===== src/rtl/shift_seq_engine.sv =====
// -----------------------------------------------------------------------------
// shift_seq_engine
//   Sequenced shift/rotate register. A start request either completes at once
//   (NOP, LOAD, CLR, or any shift/rotate with a zero count) or launches a
//   multi-cycle run that performs one 1-bit shift/rotate per clock until the
//   latched count is exhausted, then pulses done for one cycle.
//
// Ports
//   clk    : single clock, all state changes on the rising edge
//   reset  : asynchronous active-low reset
//   start  : begin a new operation (honoured in IDLE or DONE only)
//   op     : opcode, sampled on the accepted start
//   amt    : shift count, sampled on the accepted start
//   d      : parallel load data
//   sin    : serial fill bit for SHL/SHR, sampled on every shift edge
//   q      : register contents
//   so     : last bit shifted or rotated out of q
//   busy   : high while a multi-cycle run is in progress
//   done   : one-cycle completion pulse
// -----------------------------------------------------------------------------
module shift_seq_engine #(
    parameter int N  = 8,
    parameter int SW = 4
) (
    input  logic          clk,
    input  logic          reset,
    input  logic          start,
    input  logic [2:0]    op,
    input  logic [SW-1:0] amt,
    input  logic [N-1:0]  d,
    input  logic          sin,
    output logic [N-1:0]  q,
    output logic          so,
    output logic          busy,
    output logic          done
);

    typedef enum logic [1:0] {
        IDLE,
        RUN,
        DONE
    } state_t;

    typedef enum logic [2:0] {
        OP_NOP  = 3'b000,
        OP_LOAD = 3'b001,
        OP_SHL  = 3'b010,
        OP_SHR  = 3'b011,
        OP_SAR  = 3'b100,
        OP_ROL  = 3'b101,
        OP_ROR  = 3'b110,
        OP_CLR  = 3'b111
    } op_t;

    state_t        state, state_nx;
    op_t           op_r, op_r_nx;
    op_t           op_in;
    logic [SW-1:0] cnt, cnt_nx;
    logic [N-1:0]  q_nx;
    logic          so_nx;
    logic [N-1:0]  shift_q;
    logic          shift_out;

    assign op_in = op_t'(op);

    // One 1-bit step of the latched operation applied to the current q.
    always_comb begin
        // NOTE: every output of a combinational block gets a default first so
        // that no path leaves it unassigned, which would infer a latch.
        shift_q   = q;
        shift_out = 1'b0;
        case (op_r)
            OP_SHL: begin
                shift_q   = {q[N-2:0], sin};
                shift_out = q[N-1];
            end
            OP_SHR: begin
                shift_q   = {sin, q[N-1:1]};
                shift_out = q[0];
            end
            OP_SAR: begin
                shift_q   = {q[N-1], q[N-1:1]};
                shift_out = q[0];
            end
            OP_ROL: begin
                shift_q   = {q[N-2:0], q[N-1]};
                shift_out = q[N-1];
            end
            OP_ROR: begin
                shift_q   = {q[0], q[N-1:1]};
                shift_out = q[0];
            end
            default: ;
        endcase
    end

    // Next-state and datapath next values.
    always_comb begin
        state_nx = state;
        op_r_nx  = op_r;
        cnt_nx   = cnt;
        q_nx     = q;
        so_nx    = so;
        case (state)
            RUN: begin
                // start is deliberately not looked at here: requests during a
                // run are dropped, not queued.
                q_nx   = shift_q;
                so_nx  = shift_out;
                cnt_nx = cnt - SW'(1);
                if (cnt == SW'(1)) begin
                    state_nx = DONE;
                end
            end
            default: begin
                // IDLE and DONE both accept a request; DONE falls back to IDLE
                // when none arrives, so it never lasts more than one cycle.
                state_nx = IDLE;
                if (start) begin
                    state_nx = DONE;
                    case (op_in)
                        OP_NOP:  ;
                        OP_LOAD: q_nx = d;
                        OP_CLR:  q_nx = '0;
                        default: begin
                            // A zero count completes immediately with q and so
                            // untouched.
                            if (amt != '0) begin
                                op_r_nx  = op_in;
                                cnt_nx   = amt;
                                state_nx = RUN;
                            end
                        end
                    endcase
                end
            end
        endcase
    end

    always_ff @(posedge clk or negedge reset) begin
        // NOTE: state registers use non-blocking assignments so every register
        // samples pre-edge values regardless of statement order.
        if (!reset) begin
            state <= IDLE;
            op_r  <= OP_NOP;
            cnt   <= '0;
            q     <= '0;
            so    <= 1'b0;
        end else begin
            state <= state_nx;
            op_r  <= op_r_nx;
            cnt   <= cnt_nx;
            q     <= q_nx;
            so    <= so_nx;
        end
    end

    assign busy = (state == RUN);
    assign done = (state == DONE);

endmodule


===== config.mk =====
export PLATFORM = ihp-sg13g2
export DESIGN_NAME = shift_seq_engine
export DESIGN_NICKNAME = d
export VERILOG_FILES = /design/src/rtl/shift_seq_engine.sv
export SDC_FILE = /design/constraint.sdc
export NUM_CORES = 1
export LEC_CHECK = 0
export ABC_CLOCK_PERIOD_IN_PS = 1340
export BUFFER_PORTS_ARGS = -buffer_cell sg13g2_buf_2
export CAP_MARGIN = 20
export CORE_UTILIZATION = 56
export DETAILED_ROUTE_END_ITERATION = 12
export PLACE_DENSITY_LB_ADDON = 0.2
export SLEW_MARGIN = 15
export SYNTH_ARGS = -nofsm -noshare
export SYNTH_HDL_FRONTEND = slang
export SYNTH_SLANG_ARGS = --single-unit

===== constraint.sdc =====
create_clock -name clk -period 1.34 [get_ports clk]
set_input_delay 0.134 -clock clk [delete_from_list [all_inputs] [get_ports clk]]
set_output_delay 0.134 -clock clk [all_outputs]
set_load 0.1 [all_outputs]

======== After elaboration in Yosys (flattened, before gate mapping) ========
Index checks and enable logic that the tools add are counted.
cells by class
  bitwise gates (word level) .............. 2
  eq/ne operators ......................... 15
  mux-type cells .......................... 14
  $add $sub $neg .......................... 1
  reductions and logical operators ........ 12
operators with widths
  operator             number
  $pmux 8 s5           1
  $mux 4               4
  $mux 8               2
  $pmux 8 s2           1
  $eq 3x3->1 const B   4
  $mux 2               5
  $reduce_and 4->1     2
  $eq 3x2->1 const B   2
  $ne 6x1->1 const B   1
  $reduce_and 3->1     2
  $reduce_or 3->1      2
  $ne 5x1->1 const B   1
  $eq 4x1->1 const B   1
  $ne 2x1->1 const B   2
  $reduce_bool 2->1    2
  $reduce_bool 4->1    1
  $sub 4x1->4 const B  1
  $eq 3x1->1 const B   1
  $logic_not 3->1      1
  $reduce_bool 3->1    1
  $eq 2x1->1 const B   1
  $eq 2x2->1 const B   1
  $ne 2x2->1 const B   1
  $not 1->1            2
  other kinds (2)      2
word-level totals
  bits of input ports ..................... 19
  word-level logic and storage cells ...... 50
  register bits ........................... 18
  output and inout port bits .............. 11

======== Depth between registers and ports, before layout ========
  word-level depth ........................ 5
  gate-level depth with buffers ........... 6

======== Worst setup path after synthesis ========
OpenSTA, ideal clock, no wires.
  path type ............................... register to register
  start ................................... register q[4]
  end ..................................... register q[5]
  clock period less this slack ............ 1.012 ns
  slack ................................... 0.328 ns
  library setup time ...................... 0.127 ns
  stages on the path, launching flop included .. 5
  data required time ...................... 1.213 ns
  arrival time ............................ 0.885 ns
  buffers on the path ..................... 0
  cell sequence ........................... dfrbpq_1 -> mux2_1 -> and3_1 -> o21ai_1 -> o21ai_1
between the ends
  word-level cells in the longest chain between the ends .. 2
RTL lines
  item                    line  RTL
  from (decl)             32    output logic [N-1:0] q,
  from (signal assigned)  153   q <= q_nx;
  $pmux 8 s5              72    case (op_r)
  $mux 8                  104   case (state)
No other way between the ends.
A chain may end at the register's enable or synchronous reset.

======== Worst setup path in the final report ========
  start ................................... register state[1]
  end ..................................... output busy
between the ends
  word-level cells in the longest chain between the ends .. 1
RTL lines
  item                    line  RTL
  from (decl)             55    state_t state, state_nx;
  from (signal assigned)  150   state <= state_nx;
  $eq 2x1->1              158   assign busy = (state == RUN);
  to (decl)               34    output logic busy,
No other way between the ends.

==> flow_summary.toml <==
[run_status]
status = "finished clean"

[timing]
setup_viol = 0
worstMarginPinSlew_ps = 261
fmax_mhz = 861
maxSlewHeadroom_pct = 89.6
holdWs_ps = 124
hold_viol_final = 0
drv_fanout = 0
slew_viol_final = 0
finalCritPeriodShare_pct = 86.6
skew_ps = 8.41
setup_ws_ps = 179
period_minus_slack_ps = 1160
rsz0062_at_grt = "no"
setup-tns-final_ps = 0

[route]
wire_per_inst_um = 24.3
routed-wl-metal3_um = 1970
firstDrtPassIters = 4
antenna_left = 0
drc = 0
wl_metal2_um = 2780
wl_metal4_um = 315
routed_via_density = 6.43
wirelength_um = 5060
vias = 1337
drtIter0Drc = 161

[setup_path]
slowest_stage = "buf_2"
required_ps = 1210
r2r_slack_ps = 180
worstSetupEndpointType = "primary output"
cpPeakStageDelay_ps = 250
critPathBufInv = 3
path_max_fanout = 6
crit_arrival_ps = 1030
worst_setup_path_start_kind = "flop"
worstSetupPathType = "flop to primary output"
worstPathCellList = "nand2b_2, buf_1, inv_1, buf_2"
critical-path-top-delay-family = "buffers and inverters"

[global_routing]
grt_max_degree = 9
antenna_found_initial = 0
grt_pass1_vias = 1299
gr-usage-all-layers_pct = 7.44
metal2_usage_pct = 20.9
grt.overflow.total = 0
grt_busiest_layer = "Metal2"
grt_util_metal3_pct = 9.46
grt_pass1_wl_um = 8000
metal4_usage_pct = 1.05

[synthesis]
netlist_top_cells_area = "dfrbpq_1 (36%), mux2_1 (9.0%), o21ai_1 (7.1%)"
ys.flop_type = "dfrbpq_1"
synth_area_mm2 = 0.00242
synth_top_area_cell = "dfrbpq_1"
ys_top_cells_by_count = "o21ai_1 (19), dfrbpq_1 (18), a21oi_1 (16), inv_1 (13)"
yosys.cell_types.count = 27
yosysTopAreaCellShare_pct = 36.5
synthCells = 166
synth_seq_cells = 18
synth.most_common_cell = "o21ai_1"
syn_area_per_cell_um2 = 14.6
yosysWarnings = 1
seq_area_frac_synth_pct = 36.5
synth_fp_nets = 185

[finish]
antennaDiodeCount = 0
final_util_pct = 64.7
nets = 227
area_growth_pct = 12.3
drive_above_1_share_pct = 17.3

[power]
p_per_area_mw_per_mm2 = 1170
p_leak_nw = 103
max-vdd-ir-drop_mv = 10.5
p_total_w = 0.00319

[die]
placementRows = 17
die-area_mm2 = 0.0101
die_width_um = 101
pin_count = 30
core_mm2 = 0.00419
fp.dieH_um = 101
n_tap_cell = 0
initial_core_util_pct = 57.6

[cts]
cts_hold_buf = 0
cts_root_buffer = "buf_2"
cts.sinks = 18
clk_latency_ps = 190
path_clk_slew_ps = 60
cts_setup_buffers = 0
cts_htree_levels = 2
post_cts_resized = 0
clock_path_buffers = 2
cts_tree = "done"
cts_made_buffers = 5

[worst_hold_path]
hold_class = "input pin to asynchronous set/reset pin"

[place]
place_hpwl_um = 4180
gp_congestion = 0.497
pre_cts_ws_ps = 197
port_buffers = 29

[run]
cap_violations = 0
## registers in the layout (all words and copies together), names as in the netlist
signal  count
q           8
so          1
cnt         4
op_r        3
state       2
## logic make-up after synthesis
group,share of synthesized area [%]
buf+inv,9.23
compound gates,16.6
simple gates,26.9
mux,9.01
xor+xnor,1.80
flops,36.5
## per-layer routing
| layer | vias to the layer above | part of all wire, % |
|---|---|---|
| Metal4 | 0 | 6.2 |
| Metal5 | - | 0 |
| Metal1 | 676 | - |
| Metal3 | 59 | 39 |
| Metal2 | 602 | 55 |
## layout by cell type (no fill, tap or decap), drive strengths merged
| master | instances |
|---|---|
| and3 | 3 |
| dfrbpq | 18 |
| nand4 | 1 |
| and4 | 2 |
| nand3 | 11 |
| xnor2 | 1 |
| nor2 | 3 |
| xor2 | 2 |
| and2 | 4 |
| o21ai | 19 |
| buf | 52 |
| or4 | 1 |
| nor2b | 2 |
| nor3 | 4 |
| a22oi | 1 |
| nand2 | 12 |
| inv | 15 |
| or2 | 3 |
| a221oi | 5 |
| mux2 | 12 |
| nand2b | 13 |
| nor4 | 1 |
| nand3b | 7 |
| a21oi | 16 |
## final cells by class
| type | instances | area [um2] |
|---|---|---|
| clock inverters | 2 | 10.9 |
| repair buffers | 47 | 394 |
| inverters | 13 | 70.8 |
| flip-flops and latches | 18 | 882 |
| clock buffers | 5 | 45.4 |
| multi-input cells | 123 | 1310 |
| fillers | 236 | 1480 |
## report_power, final
group	internal, W	switching [W]	total, W
registers	0.00108	0.000182	0.00126
logic	0.000616	0.00111	0.00173
clock network	0.0000787	0.000121	0.000200
total	0.00177	0.00142	0.00319
## path summary, 6_finish.rpt
kind	startpoint	end	cells past startpoint
max in group asynchronous	reset	q[0]$_DFFE_PN0P_	2
max	state[1]$_DFFE_PN0P_	busy	4
min	reset	state[1]$_DFFE_PN0P_	1
max reg2reg	state[1]$_DFFE_PN0P_	op_r[0]$_DFFE_PN0P_	5
min in group clk	start	state[1]$_DFFE_PN0P_	3
min reg2reg	so$_DFFE_PN0P_	so$_DFFE_PN0P_	2
## metrics by stage
stage,instances,cell area (um2)
global route,208,2710
CTS,208,2710
floorplan,166,2420
finish,208,2710
global placement,201,2660
detailed placement,201,2660
Power figures use the tool's default switching activity.
